**src/rtl/x_mux_trigger_ctrl.sv**
```systemverilog
`default_nettype none
// ============================================================================
// Module   : x_mux_trigger_ctrl
// Brief    : Sequencer for the mux-based trigger delay line. It presents a
//            pattern, waits for it to settle, then fires trigger pulses with
//            recovery gaps. Optional abort is enabled by the macro
//            X_MUX_TRIGGER_CTRL_ABORT_EN.
// Revision : 1.0 - initial release
// ============================================================================
module x_mux_trigger_ctrl #(
    parameter int DATA_W      = 32,
    parameter int CNT_W       = 8,
    parameter int SETTLE_CYC  = 2,
    parameter int RECOVER_CYC = 4
) (
    input  logic              i_clk,
    input  logic              i_rst,
    input  logic              i_cmd_valid,
    output logic              o_cmd_ready,
    input  logic [DATA_W-1:0] i_cmd_data,
    input  logic [CNT_W-1:0]  i_cmd_hold,
    input  logic [CNT_W-1:0]  i_cmd_repeat,
`ifdef X_MUX_TRIGGER_CTRL_ABORT_EN
    input  logic              i_abort,
    output logic              o_aborted,
`endif
    output logic [DATA_W-1:0] o_data,
    output logic              o_trigger,
    output logic              o_busy,
    output logic              o_done,
    output logic [15:0]       o_fire_count
);

    localparam int SET_W = $clog2(SETTLE_CYC + 1);
    localparam int REC_W = $clog2(RECOVER_CYC + 1);
    localparam int AUX_W = (SET_W > REC_W) ? SET_W : REC_W;
    localparam int TMR_W = (CNT_W > AUX_W) ? CNT_W : AUX_W;

    localparam logic [TMR_W-1:0] SETTLE_LOAD  = TMR_W'(SETTLE_CYC - 1);
    localparam logic [TMR_W-1:0] RECOVER_LOAD = TMR_W'(RECOVER_CYC - 1);

    localparam logic [1:0] ST_IDLE    = 2'd0;
    localparam logic [1:0] ST_SETTLE  = 2'd1;
    localparam logic [1:0] ST_FIRE    = 2'd2;
    localparam logic [1:0] ST_RECOVER = 2'd3;

    logic [1:0]        state_q,    state_d;
    logic [TMR_W-1:0]  tmr_q,      tmr_d;
    logic [CNT_W-1:0]  hold_q,     hold_d;
    logic [CNT_W-1:0]  rep_q,      rep_d;
    logic [DATA_W-1:0] data_q,     data_d;
    logic              trig_q,     trig_d;
    logic              busy_q,     busy_d;
    logic              done_q,     done_d;
    logic              ready_q,    ready_d;
    logic [15:0]       fire_cnt_q, fire_cnt_d;

    logic              w_abort;
    logic [TMR_W-1:0]  w_hold_load;

    // Timer counts down to zero, so a hold of 0 behaves like a hold of 1.
    assign w_hold_load = (hold_q == '0) ? '0 : TMR_W'(hold_q - CNT_W'(1));

`ifdef X_MUX_TRIGGER_CTRL_ABORT_EN
    logic abort_pend_q, abort_pend_d;
    logic aborted_q,    aborted_d;

    assign w_abort = i_abort && (state_q != ST_IDLE);

    always_comb begin
        abort_pend_d = abort_pend_q;
        if (state_q == ST_IDLE) begin
            abort_pend_d = 1'b0;
        end else if (w_abort) begin
            abort_pend_d = 1'b1;
        end
        aborted_d = done_d && (abort_pend_q || w_abort);
    end

    always_ff @(posedge i_clk or posedge i_rst) begin
        if (i_rst) begin
            abort_pend_q <= 1'b0;
            aborted_q    <= 1'b0;
        end else begin
            abort_pend_q <= abort_pend_d;
            aborted_q    <= aborted_d;
        end
    end

    assign o_aborted = aborted_q;
`else
    assign w_abort = 1'b0;
`endif

    always_comb begin
        state_d    = state_q;
        tmr_d      = tmr_q;
        hold_d     = hold_q;
        rep_d      = rep_q;
        data_d     = data_q;
        trig_d     = trig_q;
        busy_d     = busy_q;
        done_d     = 1'b0;
        ready_d    = ready_q;
        fire_cnt_d = fire_cnt_q;
        case (state_q)
            ST_IDLE: begin
                ready_d = 1'b1;
                if (i_cmd_valid && ready_q) begin
                    hold_d  = i_cmd_hold;
                    rep_d   = i_cmd_repeat;
                    data_d  = i_cmd_data;
                    tmr_d   = SETTLE_LOAD;
                    busy_d  = 1'b1;
                    ready_d = 1'b0;
                    state_d = ST_SETTLE;
                end
            end
            ST_SETTLE: begin
                if (w_abort) begin
                    rep_d   = '0;
                    tmr_d   = RECOVER_LOAD;
                    state_d = ST_RECOVER;
                end else if (tmr_q == '0) begin
                    tmr_d      = w_hold_load;
                    trig_d     = 1'b1;
                    fire_cnt_d = fire_cnt_q + 16'd1;
                    state_d    = ST_FIRE;
                end else begin
                    tmr_d = tmr_q - TMR_W'(1);
                end
            end
            ST_FIRE: begin
                if (w_abort || tmr_q == '0) begin
                    if (w_abort) begin
                        rep_d = '0;
                    end
                    tmr_d   = RECOVER_LOAD;
                    trig_d  = 1'b0;
                    state_d = ST_RECOVER;
                end else begin
                    tmr_d = tmr_q - TMR_W'(1);
                end
            end
            ST_RECOVER: begin
                if (w_abort) begin
                    rep_d = '0;
                end
                if (tmr_q != '0) begin
                    tmr_d = tmr_q - TMR_W'(1);
                end else if (rep_q != '0 && !w_abort) begin
                    // Repeats re-fire without re-settling; the pattern is already stable.
                    rep_d      = rep_q - CNT_W'(1);
                    tmr_d      = w_hold_load;
                    trig_d     = 1'b1;
                    fire_cnt_d = fire_cnt_q + 16'd1;
                    state_d    = ST_FIRE;
                end else begin
                    done_d  = 1'b1;
                    busy_d  = 1'b0;
                    ready_d = 1'b1;
                    state_d = ST_IDLE;
                end
            end
            default: begin
                state_d = ST_IDLE;
            end
        endcase
    end

    always_ff @(posedge i_clk or posedge i_rst) begin
        if (i_rst) begin
            state_q    <= ST_IDLE;
            tmr_q      <= '0;
            hold_q     <= '0;
            rep_q      <= '0;
            data_q     <= '0;
            trig_q     <= 1'b0;
            busy_q     <= 1'b0;
            done_q     <= 1'b0;
            ready_q    <= 1'b1;
            fire_cnt_q <= '0;
        end else begin
            state_q    <= state_d;
            tmr_q      <= tmr_d;
            hold_q     <= hold_d;
            rep_q      <= rep_d;
            data_q     <= data_d;
            trig_q     <= trig_d;
            busy_q     <= busy_d;
            done_q     <= done_d;
            ready_q    <= ready_d;
            fire_cnt_q <= fire_cnt_d;
        end
    end

    assign o_cmd_ready  = ready_q;
    assign o_data       = data_q;
    assign o_trigger    = trig_q;
    assign o_busy       = busy_q;
    assign o_done       = done_q;
    assign o_fire_count = fire_cnt_q;

endmodule
`default_nettype wire

```
**config.mk**
```make
export PLATFORM = asap7
export DESIGN_NAME = x_mux_trigger_ctrl
export DESIGN_NICKNAME = d
export VERILOG_FILES = /design/src/rtl/x_mux_trigger_ctrl.sv
export SDC_FILE = /design/constraint.sdc
export NUM_CORES = 1
export LEC_CHECK = 0
export BUFFER_PORTS_ARGS = -buffer_cell BUFx2_ASAP7_75t_R
export CAP_MARGIN = 20
export CORE_MARGIN = 2.5
export CORE_UTILIZATION = 41
export CORNER = TC
export CTS_BUF_LIST = BUFx8_ASAP7_75t_R BUFx16f_ASAP7_75t_R
export DETAILED_ROUTE_END_ITERATION = 10
export PLACE_DENSITY = 0.67
export SYNTH_ARGS = -nofsm -noshare
export SYNTH_HDL_FRONTEND = slang
export SYNTH_SLANG_ARGS = --single-unit
export TNS_END_PERCENT = 5
```
**constraint.sdc**
```tcl
# times in ps, capacitances in fF
create_clock -name i_clk -period 390 [get_ports i_clk]
set_input_delay 97.5 -clock i_clk [delete_from_list [all_inputs] [get_ports i_clk]]
set_output_delay 97.5 -clock i_clk [all_outputs]
set_load 0.5 [all_outputs]
```
# Word-level counts from Yosys, hierarchy flattened
# Index checks and enable logic that the tools add are counted.
word_totals:
  elab_cells: 80
  memories: 0
  inputBits: 51
  reg_bits: 78
  latch_bits: 0
  mem_bits_rw: 0
  romBits: 0
  out_inout_bits: 52
classes:
  magnitude_cmp: 0
  reduce_logical: 18
  div: 0
  shift: 0
  addsub: 4
  mul: 0
  eq_ne: 10
  bitwise_logic: 1
  muxes: 37
op_table:
  columns: ["cell", "n"]
  rows:
  - ["$mux W8", 9]
  - ["$mux W16", 3]
  - ["$pmux W16 S2", 1]
  - ["$pmux W8 S4", 1]
  - ["$sub A8 B1 Y8 const B", 3]
  - ["$add A16 B1 Y16 const B", 1]
  - ["$logic_not A8 Y1", 2]
  - ["$pmux W8 S2", 1]
  - ["$reduce_and A4 Y1", 4]
  - ["$reduce_bool A8 Y1", 2]
  - ["$mux W1", 13]
  - ["$ne A2 B2 Y1 const B", 6]
  - ["$mux W2", 5]
  - ["$pmux W2 S4", 1]
  - ["$reduce_and A5 Y1", 1]
  - ["$eq A2 B2 Y1 const B", 2]
  - ["$pmux W1 S2", 2]
  - ["$reduce_and A2 Y1", 2]
  - ["$reduce_bool A2 Y1", 2]
  - ["$ne A3 B3 Y1 const B", 1]
  - ["$pmux W1 S3", 1]
  - ["$reduce_and A3 Y1", 1]
  - ["$reduce_bool A3 Y1", 1]
  - ["$eq A2 B1 Y1 const B", 1]
  - ["4 further kinds", 4]

# Longest topological paths before layout
# Gate-level depths: netlist (run 1).
depth:
  ltp_word: 5
  mapped_depth: 8
  mapped_depth_nobuf: 5

# Least setup slack after synthesis (run 1)
# No wires, ideal clock.
synth_timing:
  path_type: "register to register"
  start: "register rep_q[0]"
  end: "register tmr_q[3]"
  arrival_ps: 285.1
  path_stages_with_launch: 8
  setup_slack_ps: 76.4
  setup_time_ps: 28.5
  period_less_slack_ps: 313.6
  path_cell_list: "DFFASRHQNx1 > AND4x1 > AND4x1 > BUFx2 > AOI21x1 > BUFx2 > OA21x2 > OAI22x1"
synth_between:
  elab_chain_len: 3
synth_lines:
  columns: ["item", "line", "source"]
  rows:
  - ["start: declaration", "50", "logic [CNT_W-1:0] rep_q, rep_d;"]
  - ["start signal: assignment", "187", "rep_q <= rep_d;"]
  - ["$reduce_bool A8 Y1", "151", "end else if (rep_q != '0 && !w_abort) begin"]
  - ["$ne A3 B3 Y1 (no line)", null, null]
  - ["$reduce_and A2 Y1 (no line)", null, null]
  - ["end signal: assignment", "185", "tmr_q <= tmr_d;"]
  - ["end: declaration", "48", "logic [TMR_W-1:0] tmr_q, tmr_d;"]
# No other way between the ends.
# A chain may end at the register's enable or synchronous reset.

# Worst setup path in the final report (run 1)
layout_timing:
  start: "register fire_cnt_q[0] (netlist: o_fire_count[0])"
  end: "register fire_cnt_q[14] (netlist: o_fire_count[14])"
layout_between:
  elab_chain_len: 4
  word_cells_on_any_way: 5
  classes_between: "add/sub: 1; mux: 4"
layout_lines:
  columns: ["item", "line", "source"]
  rows:
  - ["start: declaration", "56", "logic [15:0] fire_cnt_q, fire_cnt_d;"]
  - ["start signal: assignment", "193", "fire_cnt_q <= fire_cnt_d;"]
  - ["$add A16 B1 Y16 *", "127, 156", null]
  - ["$mux W16", "151", null]
  - ["$mux W16", "149", "if (tmr_q != '0) begin"]
  - ["$pmux W16 S2 *", "106", "case (state_q)"]
# Every way passes the cells marked *; elsewhere a longest branch is shown, timed or not. The select of a mux whose other input is x is not followed.

==> results.json, run 1 <==
{
  "hold_start": "tmr_q[3]",
  "drtAntennaViolNets": 0,
  "relSlewSlack_pct": 53.52,
  "maxCapViolCount": 0,
  "dpl.hpwl_um": 949.7,
  "placed_area_um2": 71.05,
  "design.die.area_um2": 286.5,
  "power_density_nw_per_um2": 15160,
  "grt_pass1_vias": 3669,
  "seqPwrFrac_pct": 42.3,
  "syn_area_per_cell_um2": 0.1491,
  "cts_setup_buffers": 0,
  "hold_path.class": "flip-flop to flip-flop",
  "ir_drop_mv": 4.258,
  "synth_warnings": 1,
  "reg2reg_depth": 5,
  "r2r-start": "o_fire_count[0]",
  "drt_first_iter_violations": 80,
  "status": "completed",
  "p_sw_mw": 0.3811,
  "clk_pin_slew_ps": 16,
  "tritoncts": "built",
  "dr_total_vias": 3994,
  "setup_viol": 0,
  "worstPathMaxFanout": 7,
  "fin_crit_sh_pct": 87.65,
  "crit_slowest_cell": "DFFASRHQNx1",
  "globalRouteTotalUtil_pct": 5.180,
  "finalClockSkew_ps": 2.841,
  "synth_cells": 391,
  "viasPerCell": 6.052,
  "num_antenna_cells": 0,
  "area.sequential_um2": 29.57,
  "stdcell_area_um2": 73.05,
  "cp.required_ps": 425,
  "ctsHoldBuffers": 0,
  "coreArea_um2": 137.9,
  "cts_resized": 0,
  "grt_pass1_wl_um": 1908,
  "port_buffers": 102,
  "synth-seq-cells": 78,
  "yosys.cell_types.count": 31,
  "hold_viol": 0,
  "layout_common_cells": "BUFx2, DFFASRHQNx1, TIEHIx1, INVx1, OA21x2",
  "setup.worst_path.end": "o_fire_count[14]",
  "critPathLaunchType": "flip-flop",
  "max_clock_freq_ghz": 2.925,
  "p_int_mw": 0.7261,
  "areaGrowthSynthToFinish_pct": 25.28,
  "cts-root-to-sink-buffers": 2,
  "ys_seq_area_share_pct": 50.71,
  "slowest_delay_ps": 77,
  "place.gp.congestion": 0.5535,
  "p_leak_nw": 51.28,
  "drt_pass1_iterations": 2,
  "swShare_pct": 34.42,
  "cts_sinks": 78,
  "syn_area_um2": 58.31,
  "num-fill-cells": 715,
  "routed_wl_um": 1216,
  "pwr-share-comb_pct": 42.4,
  "reg2reg_setup_slack_ps": 48,
  "clkPwrFrac_pct": 15.3,
  "fin_crit_ps": 341.8,
  "tns_ps": 0,
  "root_buffer": "BUFx8",
  "arrival_ps": 377,
  "p_total_mw": 1.107,
  "path_class": "flip-flop to flip-flop",
  "ios": 103,
  "drive_gt1_share_pct": 36.41,
  "clk_latency_ps": 53,
  "nNetsFinal": 621,
  "layout_commonest_cell": "BUFx2",
  "rows": 43,
  "initial_core_util_pct": 42.27,
  "tightestPinTransition_ps": 148.7,
  "drc": 0,
  "numCtsBuffers": 9,
  "r2r-end": "o_fire_count[14]",
  "worstPathCellList": "OR5x1 -> OR3x1 -> OR5x1 -> OR3x1 -> XNOR2x2",
  "die_h_um": 16.93,
  "die_x_um": 16.93,
  "htree_levels": 3,
  "slew_viol_final": 0,
  "rsz0062_at_grt": "false",
  "routedWlPerCell_um": 1.842,
  "grt_start_max_net_pins": 67,
  "multiInputGateArea_um2": 24.47,
  "crit_path_end_kind": "flip-flop",
  "overflow": 0,
  "crit_start": "o_fire_count[0]"
}
## logic make-up after synthesis
logic type             after synthesis  share of synthesized area (%)
XOR/XNOR                            17                          4.751
AND/OR/NAND/NOR                    110                          17.58
AO/OA/AOI/OAI                      104                          19.63
other                                1                        0.07502
buffers and inverters               81                          7.252
flip-flops                          78                          50.71
## synth_stat cells
cell type | number | share of area, %
AO211x2 | 1 | 0.40
AO32x1 | 4 | 0.80
OA22x2 | 1 | 0.25
NAND3x2 | 1 | 0.50
XNOR2x2 | 14 | 3.9
OR2x2 | 7 | 1.1
AO21x1 | 14 | 2.1
AOI22x1 | 2 | 0.50
INVx1 | 62 | 4.7
DFFASRHQNx1 | 78 | 51
NAND3x1 | 2 | 0.55
NAND2x1 | 46 | 6.9
AOI211x1 | 1 | 0.30
OA211x2 | 2 | 0.40
AND2x2 | 10 | 1.5
BUFx2 | 14 | 1.8
OAI21x1 | 7 | 1.4
OR5x1 | 4 | 0.80
XNOR2x1 | 3 | 0.90
OA21x2 | 51 | 8.9
AOI21x1 | 12 | 2.4
BUFx6f | 1 | 0.25
AO22x1 | 4 | 0.90
AND3x1 | 13 | 2.0
NOR2x1 | 2 | 0.30
OAI22x1 | 5 | 1.3
TIEHIx1 | 1 | 0.075
OR4x1 | 4 | 0.70
OR3x1 | 14 | 2.1
BUFx3 | 4 | 0.60
AND4x1 | 7 | 1.2
## power groups by stage
stage / Combinational [mW] / Sequential [mW] / Clock [mW]
floorplan: 0.378 / 0.454 / 0
global placement: 0.470 / 0.471 / 0
detailed placement: 0.473 / 0.473 / 0
CTS: 0.475 / 0.469 / 0.173
global route: 0.498 / 0.477 / 0.180
finish: 0.470 / 0.468 / 0.170
## routing by layer
| metal | routed length [um] | part of all wire (%) | vias up | track usage (%) |
|---|---|---|---|---|
| M2 | 446 | 37 | 2167 | 10.70 |
| M1 | - | - | 1560 | - |
| M5 | 91 | 7.5 | 2 | 2.969 |
| M3 | 543 | 45 | 192 | 9.444 |
| M7 | 0 | 0 | - | 0 |
| M4 | 134 | 11 | 73 | 2.486 |
| M6 | 0 | 0 | 0 | 0 |
## worst min path at each step
stage,to,slack (ps),depth (start not counted)
floorplan,tmr_q[7],54,1
global placement,rep_q[6],57,1
detailed placement,tmr_q[7],57,1
CTS,tmr_q[7],57,1
global route,o_busy,59,1
finish,tmr_q[3],57,1
## final cells by class
| class | instances | area share, % |
|---|---|---|
| clock buffer | 10 | 2.395 |
| tie | 78 | 4.671 |
| timing repair buffer | 110 | 11.46 |
| inverter | 62 | 3.733 |
| tap | 86 | 3.433 |
| multi-input combinational | 231 | 33.49 |
| clock inverter | 5 | 0.3393 |
| sequential | 78 | 40.48 |
## metrics by stage
step	utilization [%]	worst slack, ps	cells	hold WS [ps]
6_report	52.96	48.17	660	56.68
5_1_grt	52.96	39.90	660	58.62
3_5_place_dp	51.51	56.78	645	56.88
3_3_place_gp	51.51	60.90	645	56.69
2_1_floorplan	-	76.40	468	53.91
4_1_cts	52.96	52.09	660	56.57
## critical path, delay by kind of cell, from the launching register on
kind / cells / cell delay [ps]
simple gates: 4 / 213
flops: 1 / 77
xor+xnor: 1 / 31
## registers in the layout, indices dropped and copies added, names as in the netlist
| register | cells |
|---|---|
| o_data | 32 |
| o_fire_count | 16 |
| hold_q | 8 |
| rep_q | 8 |
| tmr_q | 8 |
| state_q | 2 |
| o_busy | 1 |
| o_cmd_ready | 1 |
| o_done | 1 |
| o_trigger | 1 |
(Power assumes the default switching activity.)
==> inputs of run 2 (changes only) <==
--- a/config.mk
+++ b/config.mk
@@ -8,11 +8,12 @@
 export BUFFER_PORTS_ARGS = -buffer_cell BUFx2_ASAP7_75t_R
 export CAP_MARGIN = 20
 export CORE_MARGIN = 2.5
-export CORE_UTILIZATION = 41
+export CORE_UTILIZATION = 50
 export CORNER = TC
 export CTS_BUF_LIST = BUFx8_ASAP7_75t_R BUFx16f_ASAP7_75t_R
 export DETAILED_ROUTE_END_ITERATION = 10
-export PLACE_DENSITY = 0.67
+export PLACE_DENSITY = 0.78
+export SLEW_MARGIN = 20
 export SYNTH_ARGS = -nofsm -noshare
 export SYNTH_HDL_FRONTEND = slang
 export SYNTH_SLANG_ARGS = --single-unit
==> results.json, run 2 (synthesis results as in run 1) <==
{
  "largest_reg_flops": 32,
  "ctsHoldBuffers": 0,
  "m2_length_um": 443,
  "hold_viol": 0,
  "power_density_nw_per_um2": 15390,
  "layout_commonest_cell": "BUFx2",
  "tritoncts": "built",
  "routed_wl_um": 1233,
  "htree_levels": 3,
  "slew_viol_final": 0,
  "place.gp.congestion": 0.5485,
  "routedWlPerCell_um": 1.894,
  "globalRouteTotalUtil_pct": 5.978,
  "path_class": "flip-flop to flip-flop",
  "maxCapViolCount": 0,
  "finalWorstSetupSlack_ps": 40.13,
  "nNetsFinal": 619,
  "dpl.cell_count": 635,
  "crit_slowest_cell": "AND4x1",
  "post-route-util_pct": 64.64,
  "dpl.hpwl_um": 960.3,
  "num_antenna_cells": 0,
  "worstPathCellList": "AND4x1 -> AND4x1 -> OR5x1 -> OR3x1 -> XNOR2x1",
  "reg2reg_setup_slack_ps": 40,
  "rows": 39,
  "cts_sinks": 78,
  "highest_layer": "M5",
  "tightestPinTransition_ps": 158.2,
  "clk_latency_ps": 53,
  "rsz0062_at_grt": "false",
  "drtAntennaViolNets": 0,
  "hold_path.class": "flip-flop to flip-flop",
  "drt_pass1_iterations": 4,
  "setup_viol": 0,
  "relSlewSlack_pct": 50.55,
  "port_buffers": 102,
  "placed_area_um2": 70.87,
  "root_buffer": "BUFx8",
  "slowest_delay_ps": 76,
  "wl_m4_um": 142,
  "overflow": 0,
  "worstPathMaxFanout": 13,
  "drive_gt1_share_pct": 36.30,
  "stdcell_area_um2": 73.15,
  "cts_resized": 0,
  "ir_drop_mv": 5.292,
  "tns_ps": 0,
  "finalClockSkew_ps": 3.201,
  "viasPerCell": 6.295,
  "grt_start_max_net_pins": 83,
  "critPathLaunchType": "flip-flop",
  "grt_pass1_wl_um": 1941,
  "p_total_mw": 1.126,
  "die_x_um": 15.80,
  "cts-root-to-sink-buffers": 2,
  "numCtsBuffers": 9,
  "design.die.area_um2": 249.6,
  "drt_first_iter_violations": 97,
  "layout_common_cells": "BUFx2, DFFASRHQNx1, TIEHIx1, INVx1, OA21x2",
  "clk_pin_slew_ps": 16,
  "grt_pass1_vias": 3784,
  "drc": 0,
  "crit_path_end_kind": "flip-flop",
  "cts_setup_buffers": 0,
  "fin_crit_ps": 349.9,
  "pre_cts_ws_ps": 42.42,
  "cp.required_ps": 424,
  "ios": 103,
  "initial_core_util_pct": 51.53,
  "p_leak_nw": 52.09,
  "wl_m3_um": 561,
  "arrival_ps": 384,
  "dr_total_vias": 4098,
  "fin_crit_sh_pct": 89.71,
  "finalHoldWorstSlack_ps": 55.86,
  "coreArea_um2": 113.2,
  "fin_cells": 651,
  "crit_top_cell": "AND4x1",
  "status": "completed",
  "die_h_um": 15.80,
  "areaGrowthSynthToFinish_pct": 25.46,
  "max_clock_freq_ghz": 2.858
}
==> run 2: changes by cell type in the layout (fill, tap and decap cells not counted), sizes merged <==
cell  change
INV       -1
==> run 2: final timing paths <==
kind / from / depth (start not counted) / endpoint
max in group asynchronous: i_rst / 3 / o_data[18]
max reg2reg: rep_q[0] / 5 / o_fire_count[11]
max: rep_q[0] / 5 / o_fire_count[11]
min: tmr_q[7] / 1 / tmr_q[7]
min reg2reg: tmr_q[7] / 1 / tmr_q[7]
min in group asynchronous: i_rst / 2 / o_data[22]
==> run 2: area by class of cell <==
cell class              instances  area, um2
fillers                       623      40.01
flip-flops and latches         78      29.57
multi-input cells             231      24.47
repair buffers                108      8.427
tie cells                      78      3.412
inverters                      62      2.726
well taps                      78      2.274
clock buffers                  12      2.100
clock inverters                 4     0.1750
==> run 2: routing by layer <==
metal	up-vias	GRT usage [%]
M1	1557	-
M2	2217	12.72
M3	256	10.89
M4	68	2.842
M5	0	3.134
M6	0	0
M7	-	0
==> run 2: critical path, delay by kind of cell, from the launching register on <==
| kind | cells | cell delay, ps |
|---|---|---|
| flip-flops | 1 | 76 |
| XOR/XNOR | 1 | 23 |
| AND/OR/NAND/NOR | 4 | 228 |
==> run 2: power by group <==
group | total (mW) | switching [mW] | internal, mW | leakage (nW)
logic | 0.472 | 0.205 | 0.268 | 35.3
registers | 0.469 | 0.0993 | 0.370 | 13.8
clock network | 0.184 | 0.0787 | 0.106 | 2.97
total | 1.13 | 0.383 | 0.743 | 52.1
==> inputs of run 3 (changes only) <==
--- a/config.mk
+++ b/config.mk
@@ -7,12 +7,14 @@
 export LEC_CHECK = 0
 export BUFFER_PORTS_ARGS = -buffer_cell BUFx2_ASAP7_75t_R
 export CAP_MARGIN = 20
+export CORE_ASPECT_RATIO = 2
 export CORE_MARGIN = 2.5
 export CORE_UTILIZATION = 50
 export CORNER = TC
 export CTS_BUF_LIST = BUFx8_ASAP7_75t_R BUFx16f_ASAP7_75t_R
 export DETAILED_ROUTE_END_ITERATION = 10
 export PLACE_DENSITY = 0.78
+export RECOVER_POWER = 100
 export SLEW_MARGIN = 20
 export SYNTH_ARGS = -nofsm -noshare
 export SYNTH_HDL_FRONTEND = slang
==> results.json, run 3 (synthesis results as in run 1) <==
{
  "fin_cells": 686,
  "grt_start_max_net_pins": 66,
  "max_clock_freq_ghz": 2.842,
  "use_m2_pct": 10.06,
  "largest_reg_flops": 32,
  "multiInputGateArea_um2": 24.47,
  "p_leak_nw": 51.00,
  "rows": 55,
  "viasPerCell": 5.968,
  "post-route-util_pct": 65.77,
  "cts_sinks": 78,
  "arrival_ps": 388,
  "clk_latency_ps": 54,
  "grtUsagem4_pct": 3.048,
  "crit_top_cell": "NAND2x1",
  "slew_viol_final": 0,
  "cp.required_ps": 426,
  "top_usage_layer": "M3",
  "drive_gt1_share_pct": 36.98,
  "crit_slowest_cell": "BUFx3",
  "critPathLaunchType": "flip-flop",
  "layout_commonest_cell": "BUFx2",
  "port_buffers": 102,
  "slowest_delay_ps": 73,
  "worstPathMaxFanout": 65,
  "finalClockSkew_ps": 3.653,
  "setup_viol": 0,
  "tritoncts": "built",
  "reg2reg_depth": 6,
  "drtAntennaViolNets": 0,
  "htree_levels": 3,
  "p_total_mw": 1.133,
  "placed_area_um2": 71.72,
  "crit_path_end_kind": "flip-flop",
  "cts-root-to-sink-buffers": 2,
  "drt_pass1_iterations": 4,
  "fin_crit_ps": 351.9,
  "rsz0062_at_grt": "false",
  "overflow": 0,
  "initial_core_util_pct": 51.93,
  "fin_crit_sh_pct": 90.24,
  "num_antenna_cells": 0,
  "path_class": "flip-flop to flip-flop",
  "ios": 103,
  "grt_pass1_wl_um": 2010,
  "grt_pass1_vias": 3976,
  "gr-usage-m3_pct": 13.11,
  "tns_ps": 0,
  "hold_path.class": "flip-flop to flip-flop",
  "worstPathCellList": "BUFx2 -> NAND2x1 -> OR3x1 -> BUFx3 -> NAND2x1 -> OA21x2",
  "reg2reg_setup_slack_ps": 38,
  "dpl.cell_count": 670,
  "root_buffer": "BUFx8",
  "place.gp.congestion": 0.5739,
  "num-fill-cells": 639,
  "drc": 0,
  "coreArea_um2": 112.3,
  "routed_wl_um": 1294,
  "die_h_um": 20.27,
  "stdcell_area_um2": 73.83,
  "relSlewSlack_pct": 14.84,
  "status": "completed",
  "areaGrowthSynthToFinish_pct": 26.63,
  "maxCapViolCount": 0,
  "numCtsBuffers": 9,
  "dpl.hpwl_um": 1045,
  "die_x_um": 12.64,
  "ctsHoldBuffers": 0,
  "clk_pin_slew_ps": 17,
  "cts_setup_buffers": 0,
  "power_density_nw_per_um2": 15350,
  "cts_resized": 0,
  "routedWlPerCell_um": 1.886,
  "design.die.area_um2": 256.1,
  "hold_viol": 0,
  "worstHoldPathCells": 1,
  "layout_common_cells": "BUFx2, DFFASRHQNx1, TIEHIx1, INVx1, OA21x2",
  "dr_total_vias": 4094,
  "globalRouteTotalUtil_pct": 6.058,
  "area.sequential_um2": 29.57,
  "nNetsFinal": 622,
  "drt_first_iter_violations": 114,
  "tightestPinTransition_ps": 272.5,
  "ir_drop_mv": 3.099
}
-- run 3: cell types whose count changed in the layout (fill, tap and decap cells not counted), moves of 2 or more --
cell,delta
BUFx2,+6
BUFx6f,-2
INVx1,-2
INVx4,+2
-- run 3: final timing paths --
path,start,end
setup / recovery,state_q[0],o_data[10]
hold / removal,tmr_q[7],tmr_q[7]
setup reg to reg,state_q[0],o_data[10]
hold reg to reg,tmr_q[7],tmr_q[7]
max in group asynchronous,i_rst,hold_q[7]
min in group asynchronous,i_rst,o_data[1]
-- run 3: critical path, delay by kind of cell (launching register included) --
kind,cells,cell delay (ps)
simple gates,3,98
buf+inv,2,110
flops,1,67
compound gates,1,28
-- run 3: area by class of cell --
| class | instances | share of cell area (%) |
|---|---|---|
| sequential | 78 | 40.05 |
| clock buffer | 11 | 2.607 |
| clock inverter | 5 | 0.5529 |
| multi-input combinational | 231 | 33.14 |
| timing repair buffer | 111 | 11.02 |
| tap | 110 | 4.344 |
| tie | 78 | 4.621 |
| inverter | 62 | 3.673 |
-- run 3: stage by stage --
stage / worst slack, ps / hold WS [ps]
2_1_floorplan: 76.40 / 53.91
3_3_place_gp: 56.07 / 56.60
3_5_place_dp: 50.39 / 56.75
4_1_cts: 53.35 / 56.37
5_1_grt: 30.01 / 58.29
6_report: 38.08 / 56.18
-- run 3: report_power, final --
group / leakage [nW] / internal, mW / switching, mW / total (mW)
combinational: 34.1 / 0.267 / 0.213 / 0.480
clock: 3.09 / 0.101 / 0.0864 / 0.188
sequential: 13.8 / 0.369 / 0.0965 / 0.466
total: 51.0 / 0.737 / 0.396 / 1.13
-- run 3: layer usage --
metal	vias up	wire, um
M2	2218	383
M3	238	670
M4	76	134
M7	-	0
M5	0	106
M6	0	0
M1	1562	-
